[config.mk]
export PLATFORM = ihp-sg13g2
export DESIGN_NAME = load_store_unit
export DESIGN_NICKNAME = d
export VERILOG_FILES = /design/src/rtl/lsu_pkg.sv /design/src/rtl/load_store_unit_lanes.sv /design/src/rtl/load_store_unit.sv
export SDC_FILE = /design/constraint.sdc
export NUM_CORES = 1
export LEC_CHECK = 0
export ABC_AREA = 1
export BUFFER_PORTS_ARGS = -buffer_cell sg13g2_buf_2
export CORE_MARGIN = 25
export CORE_UTILIZATION = 51
export CTS_CLUSTER_SIZE = 4
export DETAILED_ROUTE_END_ITERATION = 10
export GPL_TIMING_DRIVEN = 0
export PLACE_DENSITY = 0.79
export SYNTH_ARGS = -nofsm -noshare
export SYNTH_HDL_FRONTEND = slang
export SYNTH_SLANG_ARGS = --single-unit
export TNS_END_PERCENT = 50
[constraint.sdc]
create_clock -name clk -period 1.3 [get_ports clk]
set_clock_uncertainty 0.15 [all_clocks]
set_input_delay 0.065 -clock clk [delete_from_list [all_inputs] [get_ports clk]]
set_output_delay 0.065 -clock clk [all_outputs]
set_load 0.02 [all_outputs]
[src/rtl/lsu_pkg.sv]
// Shared definitions for the load/store unit: access-size encodings, RMW states
// and the byte-lane mask helper used by both the merge path and decode.
package lsu_pkg;

    localparam logic [2:0] F3_B  = 3'b000;
    localparam logic [2:0] F3_H  = 3'b001;
    localparam logic [2:0] F3_W  = 3'b010;
    localparam logic [2:0] F3_BU = 3'b100;
    localparam logic [2:0] F3_HU = 3'b101;

    typedef enum logic [1:0] {
        IDLE   = 2'd0,
        RMW_RD = 2'd1,
        RMW_WR = 2'd2
    } lsu_state_t;

    // One bit per little-endian byte lane touched by an access of this size.
    function automatic logic [3:0] lane_mask(input logic [2:0] funct3, input logic [1:0] offset);
        logic [3:0] mask;
        case (funct3)
            F3_B, F3_BU: mask = 4'b0001 << offset;
            F3_H, F3_HU: mask = offset[1] ? 4'b1100 : 4'b0011;
            F3_W:        mask = 4'b1111;
            default:     mask = 4'b0000;
        endcase
        return mask;
    endfunction

endpackage

[src/rtl/load_store_unit_lanes.sv]
// Combinational byte-lane datapath: extracts and extends a load lane from a memory
// word, and merges store data into that word for the read-modify-write path.
module byte_lane_unit
    import lsu_pkg::*;
(
    input  logic [31:0] word_in,
    input  logic [31:0] wdata,
    input  logic [2:0]  funct3,
    input  logic [1:0]  offset,
    output logic [31:0] load_data,
    output logic [31:0] merge_data
);

    logic [31:0] shifted;
    logic [31:0] lane_src;
    logic [3:0]  mask;

    always_comb begin
        shifted = word_in >> {offset, 3'b000};
        case (funct3)
            F3_B:    load_data = {{24{shifted[7]}}, shifted[7:0]};
            F3_BU:   load_data = {24'b0, shifted[7:0]};
            F3_H:    load_data = {{16{shifted[15]}}, shifted[15:0]};
            F3_HU:   load_data = {16'b0, shifted[15:0]};
            default: load_data = word_in;
        endcase
    end

    // Replicate the store data across lanes so the mask alone picks the target lane.
    always_comb begin
        mask = lane_mask(funct3, offset);
        case (funct3)
            F3_B, F3_BU: lane_src = {4{wdata[7:0]}};
            F3_H, F3_HU: lane_src = {2{wdata[15:0]}};
            default:     lane_src = wdata;
        endcase
        merge_data = word_in;
        for (int k = 0; k < 4; k++) begin
            if (mask[k]) begin
                merge_data[8*k +: 8] = lane_src[8*k +: 8];
            end
        end
    end

endmodule

[src/rtl/load_store_unit.sv]
// MEM-stage adapter to a word-wide async-read memory: sized loads, word stores,
// and byte/half stores performed as a two-cycle read-modify-write with busy stall.
module load_store_unit
    import lsu_pkg::*;
#(
    parameter int ADDR_W = 32,
    parameter int DATA_W = 32
) (
    input  logic              clk,
    input  logic              rst,
    input  logic              req_valid,
    input  logic              req_we,
    input  logic [2:0]        req_funct3,
    input  logic [ADDR_W-1:0] req_addr,
    input  logic [DATA_W-1:0] req_wdata,
    output logic              busy,
    output logic [DATA_W-1:0] rdata,
    output logic              rdata_valid,
    output logic              fault,
    output logic [ADDR_W-1:0] mem_a,
    output logic [DATA_W-1:0] mem_wd,
    output logic              mem_we,
    input  logic [DATA_W-1:0] mem_rd
);

    lsu_state_t        state_q, state_d;
    logic [ADDR_W-1:0] addr_q, addr_d;
    logic [2:0]        funct3_q, funct3_d;
    logic [DATA_W-1:0] wdata_q, wdata_d;
    logic [DATA_W-1:0] merge_q, merge_d;
    logic [DATA_W-1:0] rdata_q, rdata_d;
    logic              rdata_valid_q, rdata_valid_d;
    logic              fault_q, fault_d;
    logic              busy_q, busy_d;

    logic              illegal;
    logic [2:0]        lane_funct3;
    logic [1:0]        lane_offset;
    logic [31:0]       load_data;
    logic [31:0]       merge_data;

    byte_lane_unit u_lanes (
        .word_in    (mem_rd),
        .wdata      (wdata_q),
        .funct3     (lane_funct3),
        .offset     (lane_offset),
        .load_data  (load_data),
        .merge_data (merge_data)
    );

    always_comb begin
        state_d       = state_q;
        addr_d        = addr_q;
        funct3_d      = funct3_q;
        wdata_d       = wdata_q;
        merge_d       = merge_q;
        rdata_d       = rdata_q;
        rdata_valid_d = 1'b0;
        fault_d       = 1'b0;
        mem_a         = {req_addr[ADDR_W-1:2], 2'b00};
        mem_wd        = req_wdata;
        mem_we        = 1'b0;
        lane_funct3   = req_funct3;
        lane_offset   = req_addr[1:0];

        case (req_funct3)
            F3_B:    illegal = 1'b0;
            F3_H:    illegal = req_addr[0];
            F3_W:    illegal = (req_addr[1:0] != 2'b00);
            F3_BU:   illegal = req_we;
            F3_HU:   illegal = req_we | req_addr[0];
            default: illegal = 1'b1;
        endcase

        case (state_q)
            IDLE: begin
                if (req_valid) begin
                    if (illegal) begin
                        fault_d = 1'b1;
                    end else if (!req_we) begin
                        rdata_d       = load_data;
                        rdata_valid_d = 1'b1;
                    end else if (req_funct3 == F3_W) begin
                        mem_we = 1'b1;
                    end else begin
                        addr_d   = req_addr;
                        funct3_d = req_funct3;
                        wdata_d  = req_wdata;
                        state_d  = RMW_RD;
                    end
                end
            end
            RMW_RD: begin
                mem_a       = {addr_q[ADDR_W-1:2], 2'b00};
                lane_funct3 = funct3_q;
                lane_offset = addr_q[1:0];
                merge_d     = merge_data;
                state_d     = RMW_WR;
            end
            RMW_WR: begin
                mem_a   = {addr_q[ADDR_W-1:2], 2'b00};
                mem_wd  = merge_q;
                mem_we  = 1'b1;
                state_d = IDLE;
            end
            default: state_d = IDLE;
        endcase

        // Reset must suppress the write immediately, including an RMW_WR in flight.
        if (rst) begin
            mem_we = 1'b0;
            mem_a  = '0;
            mem_wd = '0;
        end

        busy_d = (state_d != IDLE);
    end

    always_ff @(posedge clk) begin
        if (rst) begin
            state_q       <= IDLE;
            addr_q        <= '0;
            funct3_q      <= '0;
            wdata_q       <= '0;
            merge_q       <= '0;
            rdata_q       <= '0;
            rdata_valid_q <= 1'b0;
            fault_q       <= 1'b0;
            busy_q        <= 1'b0;
        end else begin
            state_q       <= state_d;
            addr_q        <= addr_d;
            funct3_q      <= funct3_d;
            wdata_q       <= wdata_d;
            merge_q       <= merge_d;
            rdata_q       <= rdata_d;
            rdata_valid_q <= rdata_valid_d;
            fault_q       <= fault_d;
            busy_q        <= busy_d;
        end
    end

    assign busy        = busy_q;
    assign rdata       = rdata_q;
    assign rdata_valid = rdata_valid_q;
    assign fault       = fault_q;

endmodule

==> results.sh, run 1 <==
export IMPL_status="finished with violations"
export IMPL_violations="max-fanout violations, negative setup slack"
export IMPL_cp_required_ns=1.41
export IMPL_io_buffers=199
export IMPL_timing_fmax_ghz=0.517
export IMPL_regToRegSetupSlack_ns=-0.63
export IMPL_path_class="flip-flop to flip-flop"
export IMPL_yosys_warnings=1
export IMPL_drt_iter0_markers=1711
export IMPL_cp_max_fo=8
export IMPL_dp_hpwl_mm=36.9
export IMPL_finalCritPeriodShare_pct=149
export IMPL_hold_end="wdata_q[27]$_SDFFE_PP0P_"
export IMPL_whs_ns=0.0911
export IMPL_synth_area_top_cells="dfrbpq_1, o21ai_1, a21oi_1, nand2_1, inv_1"
export IMPL_antenna_found_initial=0
export IMPL_clk_pin_slew_ns=0.03
export IMPL_startpoint_type="flip-flop"
export IMPL_comb_power_share_pct=15.9
export IMPL_grt_pass1_wl_mm=87.3
export IMPL_synth_cells=1131
export IMPL_drv_fanout=1
export IMPL_fin_cells=1808
export IMPL_final_area_um2=25600
export IMPL_worst_slew_pin_slew_ns=0.283
export IMPL_max_cap_viol_count=0
export IMPL_grt_use_total_pct=16.2
export IMPL_grt_max_degree=17
export IMPL_antenna_cells=0
export IMPL_min_delay_start="req_wdata[27]"
export IMPL_synth_seq_area_share_pct=44.1
export IMPL_area_growth_synth_to_final_pct=69.6
export IMPL_post_place_cells=1548
export IMPL_ff2ff_path_depth=16
export IMPL_finish_utilization_pct=88.0
export IMPL_synthTopCellsByCount="o21ai_1, a21oi_1, nand2_1"
export IMPL_power_per_cell_area_nw_per_um2=532
export IMPL_drive_gt1_share_pct=35.6
export IMPL_cts_tree="built"
export IMPL_dieArea_um2=49400
export IMPL_ant_nets=0
export IMPL_peakVddDrop_uv=11800
export IMPL_clock_tree_buffer_depth=3
export IMPL_worstPathArrival_ns=2.05
export IMPL_leakagePower_nw=568
export IMPL_synth_distinct_cells=25
export IMPL_core_um2=29100
export IMPL_ys_ff_latch=136
export IMPL_place_area_um2=18600
export IMPL_dr_total_vias=12520
export IMPL_yosys_cell_count_top_type="o21ai_1"
export IMPL_path_buf_inv=7
export IMPL_drt_wl_total_mm=72.4
export IMPL_n_tap_cell=0
export IMPL_avgViaCountPerCell=6.92
export IMPL_synth_top_cell_area_share_pct=44.1
export IMPL_finalCriticalPeriod_ns=1.93
export IMPL_switching_share_pct=22.9
export IMPL_start_util_pct=51.9
export IMPL_avgSynthCellArea_um2=13.4
export IMPL_netlist_area_um2=15100
export IMPL_drcViolationCount=0
export IMPL_hp_class="input port to flip-flop"
export IMPL_relSlewSlack_pct=88.7
export IMPL_cts_sinks=136
export IMPL_die_x_um=222
export IMPL_synth_top_area_cell="dfrbpq_1"
export IMPL_r2r_start="state_q[0]$_SDFF_PP0_"
export IMPL_crit_family="simple AND/OR/NAND/NOR gates"
export IMPL_crit_chain="inv_4 > nor2_2 > buf_8 > nand2_2 > o21ai_1 > buf_2 > buf_2 > nor2_2 > buf_8 > buf_16 > buf_16 > nand2_2 > nand3_1 > nand2_1 > nor2b_2 > nor2_2"
export IMPL_setup_slack_ns=-0.633
export IMPL_synth_ff_type="dfrbpq_1"
export IMPL_die_h_um=222
export IMPL_max_stage_delay_ns=0.22
export IMPL_power_frac_clock_pct=40.6
export IMPL_grt_pass1_vias=10957
export IMPL_post_place_ws_ns=-0.793
export IMPL_slew_violations=0
export IMPL_min_delay_path_depth=4
export IMPL_slowest_stage="dfrbpq_2"
export IMPL_overflow=0
export IMPL_crit_cells=16
export IMPL_setup_viol=197
export IMPL_p_int_mw=10.5
export IMPL_cp_common_cell="nor2_2"
export IMPL_finalPower_mw=13.7
export IMPL_ioPinCount=203
export IMPL_insertion_delay_ns=0.39
export IMPL_first_pass_iters=5
export IMPL_pwr_share_seq_pct=43.5
export IMPL_critPathCaptureType="flip-flop"
export IMPL_fp_row_count=45
export IMPL_place_gp_congestion=0.582
export IMPL_final_hold_viol_count=0
export IMPL_detail_route_wl_per_cell_um=40.0
export IMPL_p_switching_mw=3.13
export IMPL_rsz0062_at_grt="yes"
export IMPL_cts_buffers=49
export IMPL_fin_setup_tns_ns=-75.91
export IMPL_final_nets=1905
export IMPL_timing_rr_end="merge_q[25]$_SDFFE_PP0P_"
export IMPL_htreeDepth=5
export IMPL_cts_root_buf="buf_8"
[sequential cells by signal (all words and copies together), names as in the netlist]
signal,count
rdata,32
rdata_valid,1
fault,1
state_q,2
busy,1
merge_q,32
wdata_q,32
funct3_q,3
addr_q,32
[worst register-to-register path: stages (launching register included)]
cell	delay, ns
dfrbpq_2	0.22
inv_4	0.04
nor2_2	0.08
buf_8	0.11
nand2_2	0.05
o21ai_1	0.07
buf_2	0.16
buf_2	0.11
nor2_2	0.04
buf_8	0.09
buf_16	0.08
buf_16	0.08
nand2_2	0.04
nand3_1	0.15
nand2_1	0.13
nor2b_2	0.17
nor2_2	0.05
[cells by family after synthesis]
group | share of synthesized area (%)
compound gates | 23.5
buf+inv | 10.9
flops | 44.1
other cells | 0.0960
simple gates | 21.5
[layout by cell type (no fill, tap or decap), types with 2 or more instances in the layout]
cell type and instances:
inv_1 131, buf_8 109, nor2b_2 43, tiehi 136, o21ai_1 197, nor2_1 7, a21oi_2 49, inv_8 3
nor2b_1 10, inv_2 2, dfrbpq_1 134, nor2_2 61, nand2_2 75, a21oi_1 144, buf_16 49, dlygate4sd3_1 107
tielo 2, nor3_2 2, nand2b_1 5, buf_4 13, dfrbpq_2 2, and3_1 2, and2_1 5, nand3_1 61
buf_1 111, nand2_1 107, inv_4 3, nor3_1 3, buf_2 232
[metal layers]
metal	wire [um]	GRT usage, %	vias up	share of wire [%]
Metal2	29500	40.5	5736	41
Metal3	26700	21.9	1664	37
Metal1	-	-	5019	-
Metal4	15800	5.17	101	22
Metal5	409	0	-	0.57
[power groups by stage]
stage	logic, mW	clock network, mW	registers (mW)
6_report	2.17	5.54	5.94
4_1_cts	1.73	5.28	5.92
3_5_place_dp	1.24	0	5.97
5_1_grt	2.24	5.68	5.94
3_3_place_gp	1.17	0	5.96
2_1_floorplan	0.698	0	5.98
[worst max-delay path by stage]
| stage | to | slack [ns] | from |
|---|---|---|---|
| detailed placement | merge_q[14]$_SDFFE_PP0P_ | -0.79 | state_q[1]$_SDFF_PP0_ |
| global route | merge_q[25]$_SDFFE_PP0P_ | -0.63 | state_q[0]$_SDFF_PP0_ |
| floorplan | merge_q[0]$_SDFFE_PP0P_ | -0.09 | state_q[1]$_SDFF_PP0_ |
| global placement | merge_q[25]$_SDFFE_PP0P_ | -0.34 | state_q[0]$_SDFF_PP0_ |
| CTS | merge_q[14]$_SDFFE_PP0P_ | -0.34 | state_q[1]$_SDFF_PP0_ |
| finish | merge_q[25]$_SDFFE_PP0P_ | -0.63 | state_q[0]$_SDFF_PP0_ |
[repair_timing]
action                                  in CTS  in global routing
hold buffers                               107                  1
endpoints found under the hold margin      131                  1
setup buffers                               57                 48
endpoints found under the setup margin     197                197
resized for setup                          328                149
pin swaps                                   60                 45
[cell type report]
type                            count  area (um2)
Tie cell                          138        1000
Sequential cell                   136        6670
Multi-Input combinational cell    773        7500
Inverter                          131         771
Clock buffer                       49        1500
Timing Repair Buffer              492        6740
Fill cell                         705        3510
Clock inverter                      8        43.5
Buffer                             81        1410
Note: power is estimated with default switching activity, not from simulation.
==> inputs of run 2 (changes only) <==
Settings changed: PLACE_DENSITY 0.79 to 0.78, SYNTH_HIERARCHICAL set to 1.
==> results.sh, run 2 <==
export IMPL_finalCritPeriodShare_pct=168
export IMPL_grt_use_total_pct=13.7
export IMPL_layout_common_cells="buf_2, nand2_1, inv_1"
export IMPL_detail_route_wl_per_cell_um=31.1
export IMPL_synth_top_cell_area_share_pct=40.7
export IMPL_drt_iter0_markers=1229
export IMPL_drt_wl_total_mm=61.3
export IMPL_setup_slack_ns=-0.887
export IMPL_min_delay_path_depth=5
export IMPL_dr_total_vias=12018
export IMPL_power_per_cell_area_nw_per_um2=514
export IMPL_rsz0062_at_grt="yes"
export IMPL_cts_buffers=49
export IMPL_synth_ff_type="dfrbpq_1"
export IMPL_worstPathArrival_ns=2.28
export IMPL_dieArea_um2=52500
export IMPL_final_hold_viol_count=0
export IMPL_start_util_pct=51.6
export IMPL_place_area_um2=20000
export IMPL_cp_max_fo=8
export IMPL_synthTopCellsByCount="nand2_1, inv_1, o21ai_1"
export IMPL_cp_required_ns=1.40
export IMPL_ff2ff_path_depth=18
export IMPL_grt_pass1_vias=11082
export IMPL_r2r_start="state_q[1]$_SDFF_PP0_"
export IMPL_worst_slew_pin_slew_ns=0.296
export IMPL_grt_max_degree=17
export IMPL_violations="max-fanout violations, negative setup slack"
export IMPL_avgSynthCellArea_um2=12.5
export IMPL_fin_setup_tns_ns=-92.35
export IMPL_crit_chain="nor2_2 > buf_8 > buf_16 > buf_16 > buf_16 > buf_1 > buf_2 > o21ai_1 > buf_2 > nor2_2 > buf_8 > buf_1 > buf_2 > buf_8 > a221oi_1 > a21oi_2 > inv_2 > a21oi_2"
export IMPL_htreeDepth=5
export IMPL_core_um2=31700
export IMPL_yosys_cell_count_top_type="nand2_1"
export IMPL_grt_pass1_wl_mm=81.2
export IMPL_clk_pin_slew_ns=0.03
export IMPL_hp_class="input port to flip-flop"
export IMPL_drive_gt1_share_pct=28.8
export IMPL_clock_tree_buffer_depth=3
export IMPL_synth_seq_area_share_pct=40.7
export IMPL_synth_top_area_cell="dfrbpq_1"
export IMPL_fillCellCount=1095
export IMPL_path_class="flip-flop to flip-flop"
export IMPL_cts_root_buf="buf_8"
export IMPL_peakVddDrop_uv=15900
export IMPL_slew_violations=0
export IMPL_ioPinCount=203
export IMPL_post_place_ws_ns=-1.37
export IMPL_insertion_delay_ns=0.38
export IMPL_ys_ff_latch=136
export IMPL_first_pass_iters=5
export IMPL_final_area_um2=26200
export IMPL_path_buf_inv=12
export IMPL_drcViolationCount=0
export IMPL_finalPower_mw=13.4
export IMPL_final_common_cell="buf_2"
export IMPL_slowest_stage="a221oi_1"
export IMPL_synth_area_top_cells="dfrbpq_1, nand2_1, o21ai_1, nand3_1, inv_1"
export IMPL_regToRegSetupSlack_ns=-0.89
export IMPL_min_delay_start="rst"
export IMPL_area_growth_synth_to_final_pct=60.0
export IMPL_synth_distinct_cells=28
export IMPL_timing_rr_end="merge_q[30]$_SDFFE_PP0P_"
export IMPL_relSlewSlack_pct=88.2
export IMPL_critPathCaptureType="flip-flop"
export IMPL_avgViaCountPerCell=6.10
export IMPL_max_cap_viol_count=0
export IMPL_dp_hpwl_mm=37.6
export IMPL_max_stage_delay_ns=0.27
export IMPL_ant_nets=0
export IMPL_antenna_found_initial=0
export IMPL_antenna_cells=0
export IMPL_cts_tree="built"
export IMPL_fp_row_count=47
export IMPL_die_x_um=229
export IMPL_synth_cells=1305
export IMPL_crit_family="buffers and inverters"
export IMPL_status="finished with violations"
export IMPL_finalCriticalPeriod_ns=2.19
export IMPL_drv_fanout=1
export IMPL_cts_sinks=136
export IMPL_netlist_area_um2=16400
export IMPL_n_tap_cell=0
export IMPL_hold_end="merge_q[22]$_SDFFE_PP0P_"
export IMPL_io_buffers=199
export IMPL_overflow=0
export IMPL_leakagePower_nw=649
export IMPL_timing_fmax_ghz=0.457
export IMPL_final_nets=2068
export IMPL_startpoint_type="flip-flop"
export IMPL_finish_utilization_pct=82.5
export IMPL_place_gp_congestion=0.575
export IMPL_yosys_warnings=4
export IMPL_die_h_um=229
export IMPL_setup_viol=197
## run 2: changes by cell type after synthesis, sizes merged, moves of 2 or more
cell	change
nand2	+56
nor2	-27
nor3	-2
nand2b	+69
a22oi	+7
and2	-5
a21oi	-77
buf	+10
nand3	+66
nor2b	+48
o21ai	-45
inv	+65
a221oi	+7
## run 2: tightest hold or removal path: stages
cell	delay [ns]
buf_1	0.09
inv_1	0.16
buf_1	0.15
o21ai_1	0.05
a21oi_1	0.04
## run 2: area by class of cell
| class | instances | area, um2 | share of cell area, % |
|---|---|---|---|
| buffer | 97 | 1440 | 5.50 |
| clock buffer | 49 | 1500 | 5.75 |
| clock inverter | 8 | 43.5 | 0.166 |
| inverter | 196 | 1150 | 4.40 |
| multi-input combinational | 872 | 8090 | 30.9 |
| sequential | 136 | 6670 | 25.5 |
| tie | 138 | 1000 | 3.83 |
| timing repair buffer | 475 | 6270 | 24.0 |
## run 2: per-layer routing
| layer | up-vias | global-route usage [%] | routed length (um) |
|---|---|---|---|
| Metal5 | - | 0 | 298 |
| Metal4 | 50 | 2.50 | 8920 |
| Metal3 | 1067 | 19.9 | 24000 |
| Metal2 | 5457 | 34.4 | 28100 |
| Metal1 | 5444 | - | - |
## run 2: what timing repair did
action,in CTS,in global routing
gates resized for setup,237,122
setup buffers,63,23
endpoints found under the setup margin,197,197
endpoints found under the hold margin,124,0
hold buffers,102,0
pin swaps,47,56
## run 2: how the worst max path moves through the flow
stage | cells after the start | start | slack (ns) | endpoint
after floorplan | 17 | state_q[0]$_SDFF_PP0_ | -0.47 | rdata[18]$_SDFFE_PP0P_
after global placement | 17 | state_q[0]$_SDFF_PP0_ | -0.76 | rdata[26]$_SDFFE_PP0P_
after detailed placement | 21 | state_q[0]$_SDFF_PP0_ | -1.37 | rdata[26]$_SDFFE_PP0P_
after CTS | 23 | state_q[0]$_SDFF_PP0_ | -0.63 | rdata[26]$_SDFFE_PP0P_
after global routing | 21 | state_q[0]$_SDFF_PP0_ | -0.96 | rdata[19]$_SDFFE_PP0P_
final | 18 | state_q[1]$_SDFF_PP0_ | -0.89 | merge_q[30]$_SDFFE_PP0P_
## run 2: cell families (layout without fill, tap and decap cells)
| kind of cell | Yosys count | after routing | share of synthesized area [%] |
|---|---|---|---|
| AND/OR/NAND/NOR | 588 | 588 | 30.2 |
| buffers and inverters | 295 | 825 | 12.8 |
| AO/OA/AOI/OAI | 283 | 283 | 16.1 |
| flip-flops | 136 | 136 | 40.7 |
| other | 2 | 138 | 0.0887 |
| multiplexers | 1 | 1 | 0.111 |
## run 2: through the flow
stage / cells / hold slack (ns)
2_1_floorplan: 1441 / 0.0738
3_3_place_gp: 1640 / 0.124
3_5_place_dp: 1733 / 0.126
4_1_cts: 1953 / 0.0123
5_1_grt: 1971 / 0.0360
6_report: 1971 / 0.0639
## run 2: where the power goes
part | internal [mW] | switching, mW
registers | 5.85 | 0.0535
logic | 1.05 | 1.21
clock network | 3.67 | 1.61
total | 10.6 | 2.87
==> inputs of run 3 (changes only) <==
Settings changed: CORE_UTILIZATION 51 to 61, PLACE_DENSITY 0.78 to 0.88.
Clock period 1.3 ns to 2.65 ns, I/O delays scaled along.
==> results.sh, run 3 (synthesis results as in run 2) <==
export IMPL_htreeDepth=5
export IMPL_first_pass_iters=6
export IMPL_drive_gt1_share_pct=18.0
export IMPL_whs_ns=0.145
export IMPL_violations="max-fanout violations"
export IMPL_final_hold_viol_count=0
export IMPL_layout_common_cells="buf_2, nand2_1, inv_1"
export IMPL_max_cap_viol_count=0
export IMPL_fillCellCount=763
export IMPL_insertion_delay_ns=0.37
export IMPL_power_per_cell_area_nw_per_um2=276
export IMPL_slew_violations=0
export IMPL_multi_input_area_um2=7590
export IMPL_io_buffers=199
export IMPL_drv_fanout=1
export IMPL_drt_iter0_markers=1355
export IMPL_avgViaCountPerCell=6.25
export IMPL_final_common_cell="buf_2"
export IMPL_pwr_share_seq_pct=45.3
export IMPL_crit_chain="inv_1 > nor2_1 > buf_2 > buf_4 > buf_1 > buf_4 > nand2_1 > o21ai_1 > buf_2 > buf_1 > nand2_1 > nor2_1 > nor2_1 > nand2_1 > nand3_1 > buf_2 > buf_2 > buf_2 > nand3_1 > inv_1 > nand3_1 > nand2_1 > nor2b_1"
export IMPL_cts_tree="built"
export IMPL_p_switching_mw=1.35
export IMPL_area_growth_synth_to_final_pct=41.4
export IMPL_peakVddDrop_uv=9770
export IMPL_place_area_um2=19800
export IMPL_finalPower_mw=6.40
export IMPL_relSlewSlack_pct=88.9
export IMPL_grt_pass1_vias=11059
export IMPL_worst_slew_pin_slew_ns=0.278
export IMPL_startpoint_type="flip-flop"
export IMPL_dp_hpwl_mm=36.5
export IMPL_grt_use_total_pct=16.0
export IMPL_cts_sinks=136
export IMPL_drt_metal2_wl_mm=25.6
export IMPL_grt_pass1_wl_mm=82.2
export IMPL_route_metal3_wl_mm=22.1
export IMPL_fin_setup_tns_ns=0
export IMPL_dr_wl_metal4_mm=8.25
export IMPL_final_nets=1998
export IMPL_setup_viol=0
export IMPL_detail_route_wl_per_cell_um=29.6
export IMPL_worstPathArrival_ns=2.64
export IMPL_antenna_found_initial=0
export IMPL_grt_max_degree=17
export IMPL_drcViolationCount=0
export IMPL_fp_row_count=42
export IMPL_core_um2=25900
export IMPL_ioPinCount=203
export IMPL_dr_total_vias=11881
export IMPL_leakagePower_nw=407
export IMPL_start_util_pct=63.2
export IMPL_dieArea_um2=45700
export IMPL_finalCritPeriodShare_pct=96.7
export IMPL_power_frac_clock_pct=40.8
export IMPL_max_stage_delay_ns=0.18
export IMPL_final_area_um2=23100
export IMPL_antenna_cells=0
export IMPL_path_class="flip-flop to flip-flop"
export IMPL_cp_common_cell="buf_2"
export IMPL_ant_nets=0
export IMPL_timing_fmax_ghz=0.390
export IMPL_cp_max_fo=8
export IMPL_comb_power_share_pct=13.9
export IMPL_clock_tree_buffer_depth=3
export IMPL_overflow=0
export IMPL_slowest_stage="dfrbpq_1"
export IMPL_drt_wl_total_mm=56.2
export IMPL_cts_root_buf="buf_8"
export IMPL_status="finished with violations"
export IMPL_finalCriticalPeriod_ns=2.56
export IMPL_hp_class="flip-flop to flip-flop"
export IMPL_critPathCaptureType="flip-flop"
export IMPL_cts_buffers=49
export IMPL_die_x_um=214
export IMPL_p_int_mw=5.04
export IMPL_place_gp_congestion=0.566
export IMPL_die_h_um=214
export IMPL_clk_pin_slew_ns=0.03
export IMPL_n_tap_cell=0
export IMPL_cp_required_ns=2.73
export IMPL_register_area_um2=6660
export IMPL_switching_share_pct=21.2
run 3: changes by cell type in the layout (fill, tap and decap cells not counted), sizes merged:
| cell | previous run | this run |
|---|---|---|
| buf | 519 | 450 |
| dlygate4sd3 | 102 | 101 |
run 3: timing repair:
action / CTS / global route
hold buffers: 101 / 0
gates cloned: 0 / 0
hold endpoints to repair: 104 / 0
setup buffers: 5 / 5
resized for setup: 2 / 12
pin swaps: 1 / 1
endpoints found under the setup margin: 41 / 54
run 3: layout make-up:
| class | count | area share (%) |
|---|---|---|
| Timing Repair Buffer | 403 | 18.3 |
| Inverter | 196 | 4.70 |
| Buffer | 99 | 4.38 |
| Clock buffer | 49 | 6.50 |
| Sequential cell | 136 | 28.8 |
| Tie cell | 138 | 4.33 |
| Clock inverter | 8 | 0.188 |
| Multi-Input combinational cell | 872 | 32.8 |
run 3: final timing paths:
check | from | endpoint | slack [ns] | cells after the start
setup / recovery | state_q[0]$_SDFF_PP0_ | rdata[24]$_SDFFE_PP0P_ | 0.09 | 23
hold / removal | funct3_q[2]$_SDFFE_PP0P_ | funct3_q[2]$_SDFFE_PP0P_ | 0.14 | 1
setup reg to reg | state_q[0]$_SDFF_PP0_ | rdata[24]$_SDFFE_PP0P_ | 0.09 | 23
hold reg to reg | funct3_q[2]$_SDFFE_PP0P_ | funct3_q[2]$_SDFFE_PP0P_ | 0.14 | 1
run 3: routing by layer:
metal   track usage, %  vias to the layer above  share of wire [%]
Metal1               -                     5288                  -
Metal2            40.9                     5388                 45
Metal3            22.2                     1151                 39
Metal4            3.18                       54                 15
Metal5               0                        -               0.47
run 3: stage by stage:
stage,setup slack (ns),std cells,util [%]
finish,0.0885,1901,89.3
floorplan,0.791,1441,-
global route,-0.0187,1901,89.3
CTS,0.0178,1896,89.0
detailed placement,-0.155,1733,76.5
global placement,0.380,1640,73.9
run 3: power groups by stage:
| stage | logic (mW) | clock network, mW | registers, mW |
|---|---|---|---|
| 4_1_cts | 0.820 | 2.57 | 2.89 |
| 3_3_place_gp | 0.670 | 0 | 2.91 |
| 6_report | 0.887 | 2.61 | 2.90 |
| 2_1_floorplan | 0.437 | 0 | 2.92 |
| 3_5_place_dp | 0.715 | 0 | 2.92 |
| 5_1_grt | 0.945 | 2.71 | 2.90 |
run 3: worst max-delay path, delay by kind of cell, from the launching register on:
family / cells / cell delay (ns)
buffers and inverters: 11 / 1.21
DFF: 1 / 0.18
and+or+nand+nor: 11 / 0.82
AOI/OAI and AO/OA: 1 / 0.05
